[config.mk]
export PLATFORM = ihp-sg13g2
export DESIGN_NAME = poly_tone_generator
export DESIGN_NICKNAME = d
export VERILOG_FILES = /design/src/rtl/tone_pkg.sv /design/src/rtl/tone_voice.sv /design/src/rtl/poly_tone_generator.sv
export SDC_FILE = /design/constraint.sdc
export NUM_CORES = 1
export LEC_CHECK = 0
export BUFFER_PORTS_ARGS = -buffer_cell sg13g2_buf_2
export CAP_MARGIN = 20
export CORE_UTILIZATION = 55
export CTS_CLUSTER_SIZE = 8
export DETAILED_ROUTE_END_ITERATION = 8
export PLACE_DENSITY = 0.74
export SYNTH_ARGS = -nofsm -noshare
export SYNTH_HDL_FRONTEND = slang
export SYNTH_SLANG_ARGS = --single-unit
[constraint.sdc]
create_clock -name i_clk -period 5.3 [get_ports i_clk]
set_input_delay 1.06 -clock i_clk [delete_from_list [all_inputs] [get_ports i_clk]]
set_output_delay 1.06 -clock i_clk [all_outputs]
set_load 0.05 [all_outputs]
[src/rtl/tone_pkg.sv]
// Shared constants and width helpers for the polyphonic tone generator.
package tone_pkg;

    // Ceiling log2 that can be evaluated at elaboration time; clog2(1) == 0.
    function automatic int clog2(input int value);
        int result;
        result = 0;
        for (int i = 0; i < 31; i++) begin
            if ((1 << i) < value) begin
                result = i + 1;
            end
        end
        return result;
    endfunction

    // Width of the voice-select field; at least one bit even for a single voice.
    function automatic int sel_width(input int num_voices);
        return (clog2(num_voices) < 1) ? 1 : clog2(num_voices);
    endfunction

    // Width of the mixed level: enough to hold every voice at full volume.
    function automatic int mix_width(input int num_voices, input int volume_width);
        return volume_width + clog2(num_voices + 1);
    endfunction

    // Mixed level that corresponds to a modulator output of constant 1.
    function automatic int full_scale(input int num_voices, input int volume_width);
        return num_voices * ((1 << volume_width) - 1);
    endfunction

    // Notes of the middle octave, for sequencers that want symbolic pitches.
    typedef enum logic [3:0] {
        NOTE_REST = 4'd0,
        NOTE_C4   = 4'd1,
        NOTE_D4   = 4'd2,
        NOTE_E4   = 4'd3,
        NOTE_F4   = 4'd4,
        NOTE_G4   = 4'd5,
        NOTE_A4   = 4'd6,
        NOTE_B4   = 4'd7,
        NOTE_C5   = 4'd8
    } note_e;

    // Half-period in cycles of the 33 MHz clock: 33e6 / (2 * f), rounded.
    localparam int HP_C4 = 63067;
    localparam int HP_D4 = 56187;
    localparam int HP_E4 = 50057;
    localparam int HP_F4 = 47247;
    localparam int HP_G4 = 42092;
    localparam int HP_A4 = 37500;
    localparam int HP_B4 = 33409;
    localparam int HP_C5 = 31534;

    // Map a symbolic note to the half-period value a voice expects (0 = silent).
    function automatic int note_half_period(input note_e note);
        int hp;
        case (note)
            NOTE_C4: hp = HP_C4;
            NOTE_D4: hp = HP_D4;
            NOTE_E4: hp = HP_E4;
            NOTE_F4: hp = HP_F4;
            NOTE_G4: hp = HP_G4;
            NOTE_A4: hp = HP_A4;
            NOTE_B4: hp = HP_B4;
            NOTE_C5: hp = HP_C5;
            default: hp = 0;
        endcase
        return hp;
    endfunction

endpackage

[src/rtl/tone_voice.sv]
// One square-wave voice: pending/active half-period, cycle counter, phase and volume.
// A new period only takes effect at the next toggle edge so the waveform never
// glitches; a silent voice (active period 0) picks up a new period immediately.
module tone_voice
    import tone_pkg::*;
#(
    parameter int PERIOD_WIDTH = 24,
    parameter int VOLUME_WIDTH = 4
) (
    input  logic                    i_clk,
    input  logic                    i_rst_n,
    input  logic                    i_wr_en,
    input  logic [PERIOD_WIDTH-1:0] i_wr_period,
    input  logic [VOLUME_WIDTH-1:0] i_wr_volume,
    output logic                    o_phase,
    output logic [VOLUME_WIDTH-1:0] o_volume
);

    localparam logic [PERIOD_WIDTH-1:0] PERIOD_ONE = PERIOD_WIDTH'(1);

    logic [PERIOD_WIDTH-1:0] r_pending;
    logic [PERIOD_WIDTH-1:0] r_period;
    logic [PERIOD_WIDTH-1:0] r_cnt;
    logic                    r_phase;
    logic [VOLUME_WIDTH-1:0] r_volume;

    // A write landing on the same cycle as an edge must be used at that edge.
    logic [PERIOD_WIDTH-1:0] w_pending_eff;
    logic                    w_silent;
    logic                    w_edge;
    logic                    w_next_silent;

    assign w_pending_eff = i_wr_en ? i_wr_period : r_pending;
    assign w_silent      = (r_period == '0);
    assign w_edge        = !w_silent && (r_cnt == (r_period - PERIOD_ONE));
    assign w_next_silent = (w_pending_eff == '0);

    // Register writes, counter advance and period hand-over at the toggle edge.
    always_ff @(posedge i_clk or negedge i_rst_n) begin
        if (!i_rst_n) begin
            r_pending <= '0;
            r_period  <= '0;
            r_cnt     <= '0;
            r_phase   <= 1'b0;
            r_volume  <= '0;
        end else begin
            if (i_wr_en) begin
                r_pending <= i_wr_period;
                r_volume  <= i_wr_volume;
            end
            if (w_silent) begin
                // Silent voice: start fresh from phase 0 as soon as a period exists.
                r_period <= w_pending_eff;
                r_cnt    <= '0;
                r_phase  <= 1'b0;
            end else if (w_edge) begin
                // Toggle edge; switching to silence parks the phase low.
                r_period <= w_pending_eff;
                r_cnt    <= '0;
                r_phase  <= w_next_silent ? 1'b0 : ~r_phase;
            end else begin
                r_cnt <= r_cnt + PERIOD_ONE;
            end
        end
    end

    assign o_phase  = r_phase;
    assign o_volume = r_volume;

endmodule

[src/rtl/poly_tone_generator.sv]
// Polyphonic square-wave generator: write decode into NUM_VOICES voices, a
// registered volume mix, and a first-order sigma-delta modulator that drives
// the 1-bit piezo/audio pin.
module poly_tone_generator
    import tone_pkg::*;
#(
    parameter int NUM_VOICES   = 4,
    parameter int PERIOD_WIDTH = 24,
    parameter int VOLUME_WIDTH = 4
) (
    input  logic                                                i_clk,
    input  logic                                                i_rst_n,
    input  logic                                                i_output_enable,
    input  logic                                                i_wr_en,
    input  logic [sel_width(NUM_VOICES)-1:0]                    i_wr_voice,
    input  logic [PERIOD_WIDTH-1:0]                             i_wr_period,
    input  logic [VOLUME_WIDTH-1:0]                             i_wr_volume,
    output logic [NUM_VOICES-1:0]                               o_voice_phase,
    output logic [mix_width(NUM_VOICES, VOLUME_WIDTH)-1:0]      o_mix_level,
    output logic                                                o_square_wave_out
);

    localparam int SEL_W = sel_width(NUM_VOICES);
    localparam int MIX_W = mix_width(NUM_VOICES, VOLUME_WIDTH);
    localparam int FULL  = full_scale(NUM_VOICES, VOLUME_WIDTH);

    // Accumulator is one bit wider than the mix: acc < FULL and mix <= FULL,
    // so acc + mix < 2*FULL always fits.
    localparam logic [MIX_W:0] FULL_V = FULL[MIX_W:0];

    logic [NUM_VOICES-1:0]   w_wr_hit;
    logic [NUM_VOICES-1:0]   w_phase;
    logic [VOLUME_WIDTH-1:0] w_volume [NUM_VOICES];
    logic [MIX_W-1:0]        w_mix_sum;
    logic [MIX_W:0]          w_sd_sum;
    logic                    w_sd_fire;

    logic [MIX_W-1:0]        r_mix;
    logic [MIX_W:0]          r_acc;
    logic                    r_out;

    // Out-of-range voice indices never match any decode line, so they are ignored.
    generate
        for (genvar gi = 0; gi < NUM_VOICES; gi++) begin : g_voice
            assign w_wr_hit[gi] = i_wr_en && (i_wr_voice == SEL_W'(gi));

            tone_voice #(
                .PERIOD_WIDTH (PERIOD_WIDTH),
                .VOLUME_WIDTH (VOLUME_WIDTH)
            ) u_voice (
                .i_clk       (i_clk),
                .i_rst_n     (i_rst_n),
                .i_wr_en     (w_wr_hit[gi]),
                .i_wr_period (i_wr_period),
                .i_wr_volume (i_wr_volume),
                .o_phase     (w_phase[gi]),
                .o_volume    (w_volume[gi])
            );
        end
    endgenerate

    // Sum the volumes of voices whose square wave is currently high.
    always_comb begin
        w_mix_sum = '0;
        for (int v = 0; v < NUM_VOICES; v++) begin
            if (w_phase[v]) begin
                w_mix_sum = w_mix_sum + MIX_W'(w_volume[v]);
            end
        end
    end

    // Mix register: one cycle after a phase change.
    always_ff @(posedge i_clk or negedge i_rst_n) begin
        if (!i_rst_n) begin
            r_mix <= '0;
        end else begin
            r_mix <= w_mix_sum;
        end
    end

    assign w_sd_sum  = r_acc + {1'b0, r_mix};
    assign w_sd_fire = (w_sd_sum >= FULL_V);

    // Sigma-delta modulator; disabled output parks the accumulator at 0.
    always_ff @(posedge i_clk or negedge i_rst_n) begin
        if (!i_rst_n) begin
            r_acc <= '0;
            r_out <= 1'b0;
        end else if (!i_output_enable) begin
            r_acc <= '0;
            r_out <= 1'b0;
        end else if (w_sd_fire) begin
            r_acc <= w_sd_sum - FULL_V;
            r_out <= 1'b1;
        end else begin
            r_acc <= w_sd_sum;
            r_out <= 1'b0;
        end
    end

    assign o_voice_phase     = w_phase;
    assign o_mix_level       = r_mix;
    assign o_square_wave_out = r_out;

endmodule

=== After elaboration in Yosys (flattened, before gate mapping) ===
Cells that the tools add are included.

* $add $sub $neg: 13
* Multiply operators: 0
* Div/mod/pow operators: 0
* $lt $le $gt $ge: 1
* Eq/ne operators: 7
* Shift-type cells: 0
* Muxes and demuxes: 40
* Bitwise logic cells: 4
* Reductions and logical operators: 25

{| class="wikitable"
|+ Operator list
! kind !! count
|-
| 24-bit 2-to-1 mux || 20
|-
| 24-bit zero test || 8
|-
| 24-bit by 1-bit adder with 24-bit output, second input constant || 4
|-
| 24-bit == test || 4
|-
| 24-bit by 1-bit subtractor with 24-bit output, second input constant || 4
|-
| 7-bit by 4-bit adder with 7-bit output || 3
|-
| 7-bit 2-to-1 mux || 3
|-
| 8-bit 2-to-1 mux || 2
|-
| 1-bit 2-to-1 mux || 14
|-
| 8-bit by 7-bit adder with 8-bit output || 1
|-
| 8-bit by 6-bit greater-or-equal comparator with 1-bit output, second input constant || 1
|-
| 1-bit logical AND || 8
|-
| 2-bit nonzero test || 4
|-
| 8-bit by 6-bit subtractor with 8-bit output, second input constant || 1
|-
| 2-bit == test, second input constant || 2
|-
| 1-bit zero test || 4
|-
| 4-bit 2-to-1 mux || 1
|-
| 1-bit NOT || 4
|-
| 2-bit by 1-bit == test with 1-bit output, second input constant || 1
|-
| 2-bit zero test || 1
|}

* Register bits after elaboration: 324
* Bits in latches: 0
* Memory bits (writable): 0
* Memory bits (read-only): 0
* Input bits: 34
* Output and inout port bits: 12
* Word-level logic and storage cells: 113
* Memories: 0

=== Longest topological paths before layout ===
Gate-level depths: netlist (run 1).

* Word-level depth: 7
* Gate-level depth with buffers: 17
* Gate-level depth less buffers: 10

=== Modules after synthesis ===
A second synthesis (run 1) with hierarchy kept.

* Cell total of the unflattened synthesis: 1744
* Area, all modules: 32720.4 sq um

{| class="wikitable"
|+ By module, submodules not included
! module !! instances !! cells each !! area an instance (sq um) !! sequential area each (sq um)
|-
| tone_voice || 4 || 370 || 7364.6 || 3772.1
|-
| poly_tone_generator || 1 || 264 || 3262.1 || 734.8
|}

=== Least setup slack after synthesis (run 1) ===
No wires, ideal clock.

* Kind: input to register
* From: input port i_wr_en
* To: register g_voice[0].u_voice.r_phase
* Setup time: 119 ps
* Arrival time: 2411 ps
* Data required time: 5181 ps
* Setup slack: 2770 ps
* Stages: 11
* Path through: nor2b_1 nor2b_1 buf_1 buf_1 buf_1 mux2_1 nor4_1 nand2_1 o21ai_1 nor3_1 a21o_1

* Longest elaborated chain between the ends: 6

{| class="wikitable"
|+ RTL lines
! item !! line !! text
|-
| from (decl) || poly_tone_generator.sv:14 || <nowiki>input logic i_wr_en,</nowiki>
|-
| 1-bit logical AND || poly_tone_generator.sv:45 || <nowiki>assign w_wr_hit[gi] = i_wr_en && (i_wr_voice == SEL_W'(gi));</nowiki>
|-
| 24-bit 2-to-1 mux || - ||
|-
| via g_voice[0].u_voice.w_pending_eff[17] || tone_voice.sv:28 || <nowiki>logic [PERIOD_WIDTH-1:0] w_pending_eff;</nowiki>
|-
| 24-bit zero test || tone_voice.sv:36 || <nowiki>assign w_next_silent = (w_pending_eff == '0);</nowiki>
|-
| 1-bit 2-to-1 mux || tone_voice.sv:60 || <nowiki>r_phase <= w_next_silent ? 1'b0 : ~r_phase;</nowiki>
|-
| 1-bit 2-to-1 mux || tone_voice.sv:56 || <nowiki>end else if (w_edge) begin</nowiki>
|-
| 1-bit 2-to-1 mux || tone_voice.sv:51 || <nowiki>if (w_silent) begin</nowiki>
|-
| to (signal assigned) || tone_voice.sv:60 ||
|-
| to (decl) || tone_voice.sv:24 || <nowiki>logic r_phase;</nowiki>
|}

The timed path passes the listed nets, and every way through them passes these cells. The select of a mux whose other input is x is not followed.
A chain may end at the register's enable or synchronous reset.

=== Worst setup path after layout (run 1) ===
* From: register g_voice[2].u_voice.r_period[6]
* To: register g_voice[2].u_voice.r_period[3]

* Longest elaborated chain between the ends: 4
* Elaborated cells on any way between the ends: 7
* Classes of those cells: 1 x add/sub; 1 x eq/ne; 1 x mux; 4 x reduce/logical

{| class="wikitable"
|+ RTL lines
! item !! line !! text
|-
| from (decl) || tone_voice.sv:22 || <nowiki>logic [PERIOD_WIDTH-1:0] r_period;</nowiki>
|-
| from (signal assigned) || tone_voice.sv:53 || <nowiki>r_period <= w_pending_eff;</nowiki>
|-
| from (signal assigned) || tone_voice.sv:58 || <nowiki>r_period <= w_pending_eff;</nowiki>
|-
| 24-bit by 1-bit subtractor with 24-bit output or 24-bit zero test (tied branches) || tone_voice.sv:35, tone_voice.sv:34 ||
|-
| 24-bit == test or 1-bit zero test (tied branches) || tone_voice.sv:35 || <nowiki>assign w_edge = !w_silent && (r_cnt == (r_period - PERIOD_ONE));</nowiki>
|-
| 1-bit logical AND || tone_voice.sv:35 ||
|-
| 2-bit nonzero test (no source line) || - ||
|}

Several ways; a longest one is shown, not always the timed one.

==> results of run 1 <==
==> power groups by stage <==
stage,clock [µW],sequential [µW],combinational (µW)
2_1_floorplan,0,3920,934
3_3_place_gp,0,4040,955
3_5_place_dp,0,4050,983
4_1_cts,2200,4030,994
5_1_grt,2290,4070,1100
6_report,2190,4030,994
==> state kept, by name, indices dropped and copies added (netlist names) <==
register / count
g_voice.u_voice.o_volume: 16
g_voice.u_voice.r_period: 96
g_voice.u_voice.o_phase: 4
o_square_wave_out: 1
o_mix_level: 6
g_voice.u_voice.r_pending: 96
g_voice.u_voice.r_cnt: 96
r_acc: 8
==> metal layers <==
metal	vias up	GRT usage [%]
Metal1	6366	-
Metal2	5663	22.1
Metal3	198	14.1
Metal4	0	0.0877
Metal5	-	0
==> metrics by stage <==
step	hold slack (ns)	area [µm²]	setup slack, ns
floorplan	0.278	33100	2.77
global placement	0.310	31800	2.32
detailed placement	0.319	31800	2.10
CTS	0.327	34300	2.10
global route	0.347	34300	1.76
finish	0.321	34300	2.12
==> logic make-up after synthesis <==
group	Yosys count	share of synthesized area (%)
AOI/OAI and AO/OA	156	4.86
xor gates and xnor gates	198	8.69
buffers and inverters	304	8.03
DFF	323	47.9
muxes	221	12.1
other	1	0.0220
and+or+nand+nor	654	18.4
==> worst register-to-register path, delay by kind of cell (launching register included) <==
| family | cells | stage delay (ns) |
|---|---|---|
| and+or+nand+nor | 8 | 1.85 |
| DFF | 1 | 0.22 |
| muxes | 1 | 0.21 |
| xor gates and xnor gates | 1 | 0.07 |
| buffers and inverters | 3 | 0.73 |
==> cell usage in the layout (no fill, tap or decap), types with 50 or more instances in the layout <==
cell type        Yosys  final
sg13g2_a21oi_1      50     50
sg13g2_xor2_1       92     92
sg13g2_mux2_1      221    221
sg13g2_nand3_1      68     68
sg13g2_dfrbpq_1    323    323
sg13g2_buf_1       191    105
sg13g2_xnor2_1     106    106
sg13g2_nand2_1      95     95
sg13g2_nor2_1      161    161
==> area by class of cell <==
cell class | count | area share, %
sequential | 323 | 46.2
multi-input combinational | 1229 | 42.5
clock buffer | 58 | 7.11
timing repair buffer | 149 | 3.39
inverter | 48 | 0.763
tie | 1 | 0.0212
==> how the worst max path moves through the flow <==
stage,cells past startpoint,end,from
global route,13,g_voice[2].u_voice.r_period[3],g_voice[2].u_voice.r_period[6]
detailed placement,13,g_voice[2].u_voice.r_period[3],g_voice[2].u_voice.r_period[6]
floorplan,11,g_voice[0].u_voice.o_phase,i_wr_en
CTS,13,g_voice[2].u_voice.r_period[3],g_voice[2].u_voice.r_period[6]
finish,13,g_voice[2].u_voice.r_period[3],g_voice[2].u_voice.r_period[6]
global placement,13,g_voice[2].u_voice.r_period[3],g_voice[2].u_voice.r_period[0]
==> reports/results.md, run 1 <==
* done — TritonCTS clock tree
* 44 — count of input and output buffers
* Metal4 — topmost layer with routed signal wires
* 3.38 ns — data arrival time at the worst-slack endpoint
* 323 — number of sinks on the clock net
* register to register — Worst Hold Class
* 0 — number of buffers inserted for hold repair after clock tree synthesis
* 1,891 — synthesized netlist net count
* 3410 µV — largest voltage drop on the vdd net
* 1 — hold path cells
* 0.0592 mm² — core area
* 3.18 ns — Final Critical Period
* sg13g2_dfrbpq_1 (323), sg13g2_mux2_1 (221), sg13g2_buf_1 (191), sg13g2_nor2_1 (161), sg13g2_xnor2_1 (106) — list of most frequent post-synthesis cells
* 280 µm — die height
* 1,808 — final cell count without fillers
* sg13g2_dfrbpq_1 (48%), sg13g2_mux2_1 (12%), sg13g2_xnor2_1 (4.7%) — Area contributors post-synth
* 0.0785 mm² — area of the die
* 23,500 µm — total length of routed Metal3 wires
* 1 — synth warn
* 47.9% — post-synthesis sequential area ratio
* nor4_1, nand4_1, nor4_1, nand2_1, nand2_1, xnor2_1, nor3_1, nand3_1, nand2b_1, buf_1, buf_1, buf_1, mux2_1 — crit-path cells
* sg13g2_buf_8 — library cell used as clock root buffer
* 60.0% — period utilisation layout
* no — setup repair after global routing missed its margin
* 29.1 µm — routed length per placed instance
* 0.314 GHz — maximum clock frequency
* 0 — Antenna Violating Nets Remaining
* 1,750 — DP Cell Count
* 6.76 — detail-routed via count per cell
* 6.31% — fraction of final layout cells with drive strength greater than 1
* 12,227 — total vias in the final route
* g_voice[2].u_voice.o_volume[0] — Min-Delay Endpoint
* 2,909 — Fillers
* 773 — 1st-iter DRT viols
* 13.8% — Combinational Power Share
* 7210 µW — total chip power
* 30.4% — clock network fraction of total power
* 55.9% — share of power burned in registers
* 2.12 ns — slack of the worst reg-to-reg path
* 0 — remaining routing DRC violations
* complete, no violations — run status
* 64 — standard-cell row count
* 12,509 — number of global-route vias before repair
* 0.41 ns — max incr delay on CP
* 0.395 ns — slew of the pin with the lowest slew margin
* 0.0331 mm² — cell area after synthesis
* 8.88% — all-layer global routing usage
* 5.50 ns — Req. time, crit path
* 13 — Register-to-Register Path Depth
* 5 — first-pass detailed-route iteration total
* 1.80 µW — leakage power of the design
* 55.8% — initial core utilization
* g_voice[2].u_voice.o_volume[0] — Min-Delay Startpoint
* g_voice[2].u_voice.r_period[3] — worst flop-to-flop path endpoint
* register — type of origin of the critical path
* 84,400 µm — global-route wire length before repair
* 0 — Diodes inserted
* 84.3% — slew margin rel.
* 52,700 µm — final WL
* g_voice[2].u_voice.r_period[6] — startpoint of the worst-slack reg-to-reg timing path
* 3 — maximum clock insertion buffer count
* 0 — Final Slew Violations
* 39,800 µm — sum of net half-perimeters after detailed placement
* 20.3% — share of total power consumed by net switching
* 0 — final-report setup violation count
* 211 mW/mm² — Power Dens Cells
* 0.32 ns — later-pin clock latency in the skew report
* 0.00628 ns — clk_skew
* 57.8% — utilization after layout
* 0 — Fin. Hold Viols
* 0.0146 mm² — area occupied by multi-input gates
* 1460 µW — power spent charging and discharging nets
* 3.64% — Area Growth Syn to Fin
* 5750 µW — internal cell power
* register to register — Worst Setup Path Type
* sg13g2_nor4_1 — library cell contributing the largest single delay on the critical path
* 0 ns — total negative slack
* sg13g2_buf_1 — Top cell by count, worst path
* 35 — post-synthesis cell type count
* 3 — H-Tree Depth
* 0.03 ns — Clock transition at path regs
* 8 — Max Fanout on Critical Path
* 323 — count of state elements after synthesis
* 1,836 — final net count
* sg13g2_dfrbpq_1 — most instantiated library cell after synthesis
* 280 µm — die boundary width
* 28,100 µm — length of routed wiring on Metal2
* 0.0158 mm² — total area of sequential cells
* simple AND/OR/NAND/NOR gates — gate family responsible for the most delay along the worst path
* 47.9% — top cell type's share of synthesized area
* 50 — number of buffers added by the clock tree synthesis step
* 0 — total number of tap cells
* 0.454 — RePlAce Congestion
* 0 — number of cells upsized or downsized after cts
* 0 — setup fix buffers added after clock tree synthesis
* 3 — total buffers and inverters traversed by the critical path
* sg13g2_dfrbpq_1 — library cell with the largest summed area after synthesis
* 0 — number of violations of the max-capacitance limit
* 0 — number of max-fanout violations in the final report
* sg13g2_dfrbpq_1 — Most used DFF post-synth
* 9 — largest net degree at the start of global routing
* 1110 µm — Metal4 Wirelength
* 46 — IO Count
* 0 — number of antenna violations at the first check in global routing
* 17.8 µm² — Synth Area per Inst
* 1,857 — number of instances in the synthesized netlist
* 0 — Remaining Overflow, GRT
* register — kind of end point of the critical path
(Power assumes the default switching activity.)
==> inputs of run 2 (changes only) <==
--- a/config.mk
+++ b/config.mk
@@ -5,12 +5,13 @@
 export SDC_FILE = /design/constraint.sdc
 export NUM_CORES = 1
 export LEC_CHECK = 0
+export ABC_AREA = 1
 export BUFFER_PORTS_ARGS = -buffer_cell sg13g2_buf_2
 export CAP_MARGIN = 20
 export CORE_UTILIZATION = 55
 export CTS_CLUSTER_SIZE = 8
 export DETAILED_ROUTE_END_ITERATION = 8
-export PLACE_DENSITY = 0.74
+export PLACE_DENSITY = 0.77
 export SYNTH_ARGS = -nofsm -noshare
 export SYNTH_HDL_FRONTEND = slang
 export SYNTH_SLANG_ARGS = --single-unit
==> constraint.sdc (replaced) <==
create_clock -name i_clk -period 2.8 [get_ports i_clk]
set_input_delay 0.56 -clock i_clk [delete_from_list [all_inputs] [get_ports i_clk]]
set_output_delay 0.56 -clock i_clk [all_outputs]
set_load 0.05 [all_outputs]
==> reports/results.md, run 2 <==
* complete, no violations — run status
* 2,136 — synthesized netlist net count
* 0 — number of violations of the max-capacitance limit
* 93.3% — period utilisation layout
* g_voice[0].u_voice.r_cnt[0] — Min-Delay Startpoint
* 8.97% — all-layer global routing usage
* 13,459 — number of global-route vias before repair
* 13,757 — total vias in the final route
* 50.2% — top cell type's share of synthesized area
* 62 — standard-cell row count
* 0.337 ns — slew of the pin with the lowest slew margin
* done — TritonCTS clock tree
* sg13g2_nand2_1 (502), sg13g2_dfrbpq_1 (323), sg13g2_inv_1 (197), sg13g2_nor2_1 (195), sg13g2_nand3_1 (156) — list of most frequent post-synthesis cells
* 15,500 µV — largest voltage drop on the vdd net
* 4 — first-pass detailed-route iteration total
* 338 mW/mm² — Power Dens Cells
* register — type of origin of the critical path
* 2,102 — number of instances in the synthesized netlist
* 8 — Max Fanout on Critical Path
* 1 — synth warn
* 44 — count of input and output buffers
* sg13g2_buf_8 — library cell used as clock root buffer
* 0 — Remaining Overflow, GRT
* 86.5% — slew margin rel.
* 5.99 — detail-routed via count per cell
* 0 — Final Slew Violations
* -0.00434 ns — worst slack, placed
* g_voice[3].u_voice.r_period[1] — Worst setup startpoint
* g_voice[3].u_voice.r_period[1] — startpoint of the worst-slack reg-to-reg timing path
* nor3_2, nand4_1, buf_1, nor2_2, nand4_1, nor3_2, nand3_1, nor3_2, nand3_1, buf_1, nand2_1, nand2_1, nand2_1, nand2_1, nor2_1, nand2_1, nor2_2, nand2_2, nand2_2, buf_1, buf_1, nor3_1 — crit-path cells
* sg13g2_dfrbpq_1 — Most used DFF post-synth
* 700 — 1st-iter DRT viols
* 0.189 ns — worst path setup slack after routing
* 2.61 ns — Final Critical Period
* 2.81 ns — data arrival time at the worst-slack endpoint
* 56.3% — initial core utilization
* 0 — total number of tap cells
* sg13g2_nand2_1 — most instantiated library cell after synthesis
* 0.19 ns — slack of the worst reg-to-reg path
* 0 — number of antenna violations at the first check in global routing
* 0 — Fin. Hold Viols
* 0 — final-report setup violation count
* 323 — number of sinks on the clock net
* 0.0315 mm² — cell area after synthesis
* sg13g2_nand2_1 (500), sg13g2_dfrbpq_1 (322), sg13g2_inv_1 (197), sg13g2_nor2_1 (190), sg13g2_buf_1 (166) — highest-count cells in the layout ignoring fill and taps
* 1.55 µW — leakage power of the design
* simple AND/OR/NAND/NOR gates — gate family responsible for the most delay along the worst path
* 0.0144 ns — clk_skew
* 52,700 µm — final WL
* 10.2% — Area Growth Syn to Fin
* 0 — Diodes inserted
* sg13g2_nand2_1 — leading cell type in the layout, fill and taps excluded
* yes — setup repair after global routing missed its margin
* 46 — IO Count
* 0.383 GHz — maximum clock frequency
* sg13g2_nand2_1 — Top cell by count, worst path
* 22 — Register-to-Register Path Depth
* 0.32 ns — later-pin clock latency in the skew report
* g_voice[3].u_voice.r_cnt[1] — critical path capture point
* 0.21 ns — max incr delay on CP
* 323 — count of state elements after synthesis
* 9 — largest net degree at the start of global routing
* 0.0560 mm² — core area
* 50.2% — post-synthesis sequential area ratio
* register to register — Worst Setup Path Type
* 274 µm — die boundary width
* g_voice[3].u_voice.r_cnt[1] — worst flop-to-flop path endpoint
* 11,800 µW — total chip power
* 274 µm — die height
* 2,323 — final net count
* 39,600 µm — sum of net half-perimeters after detailed placement
* 23.0 µm — routed length per placed instance
* 33 — post-synthesis cell type count
* 0.284 ns — hold slack
* sg13g2_dfrbpq_1 — library cell with the largest summed area after synthesis
* 3 — H-Tree Depth
* sg13g2_dfrbpq_1 (50%), sg13g2_nand2_1 (12%), sg13g2_xnor2_1 (4.5%) — Area contributors post-synth
* 13.0% — fraction of final layout cells with drive strength greater than 1
* g_voice.u_voice.r_cnt x96, g_voice.u_voice.r_pending x96, g_voice.u_voice.r_period x96 — largest registers ranked by flip-flop count
* 3 — maximum clock insertion buffer count
* 62.0% — utilization after layout
* 3.00 ns — Req. time, crit path
* 0.0753 mm² — area of the die
* 0 — number of buffers inserted for hold repair after clock tree synthesis
* 0 — remaining routing DRC violations
* register — kind of end point of the critical path
* 0 — number of max-fanout violations in the final report
* register to register — Worst Hold Class
* 4 — total buffers and inverters traversed by the critical path
* 0 — Antenna Violating Nets Remaining
* 15.0 µm² — Synth Area per Inst
* 0.03 ns — Clock transition at path regs
* 0.457 — RePlAce Congestion
* 22 — critical path depth
* sg13g2_dfrbpq_1 — library cell contributing the largest single delay on the critical path
* 84,100 µm — global-route wire length before repair
* 50 — number of buffers added by the clock tree synthesis step
==> run 2: worst min path at each step <==
stage / to / slack, ns / depth (start not counted)
floorplan: g_voice[2].u_voice.r_cnt[0] / 0.26 / 1
global placement: g_voice[2].u_voice.r_cnt[0] / 0.27 / 1
detailed placement: g_voice[0].u_voice.r_cnt[0] / 0.28 / 1
CTS: g_voice[0].u_voice.r_cnt[0] / 0.29 / 1
global route: g_voice[0].u_voice.r_cnt[0] / 0.30 / 1
finish: g_voice[0].u_voice.r_cnt[0] / 0.28 / 1
==> run 2: power by group <==
| part | switching, µW | internal, µW |
|---|---|---|
| Clock | 1380 | 2760 |
| Combinational | 682 | 390 |
| Sequential | 88.2 | 6450 |
| Total | 2150 | 9610 |
==> run 2: logic make-up after synthesis <==
| logic type | share of synthesized area, % |
|---|---|
| AOI/OAI and AO/OA | 4.34 |
| DFF | 50.2 |
| buffers and inverters | 7.70 |
| other | 0.0230 |
| and+or+nand+nor | 32.0 |
| xor gates and xnor gates | 5.75 |
==> run 2: layout make-up <==
class                      instances  area (µm²)
clock buffer                      58        2430
fill                            2856       21300
inverter                         200        1090
multi-input combinational       1465       13300
sequential                       323       15800
tie                                1        7.26
timing repair buffer             248        2070
==> run 2: metal layers <==
layer	wire length (µm)	GRT usage (%)	vias to the layer above
Metal1	-	-	7286
Metal2	29300	23.5	6195
Metal3	21800	13.3	276
Metal4	1670	0.0849	0
Metal5	0	0	-
==> run 2: through the flow <==
stage                     setup TNS (ns)  instances  cell area, µm²
after floorplan                        0       2102           31500
after global placement                 0       2195           31900
after detailed placement        -0.00434       2195           31900
after CTS                              0       2254           34300
after global routing              -0.347       2295           34700
final                                  0       2295           34700
==> run 2: repair_timing <==
item / 4_1_cts / 5_1_grt
setup endpoints to repair: 2 / 169
setup buffers: 1 / 41
gates resized for setup: 0 / 31
pin swaps: 1 / 25
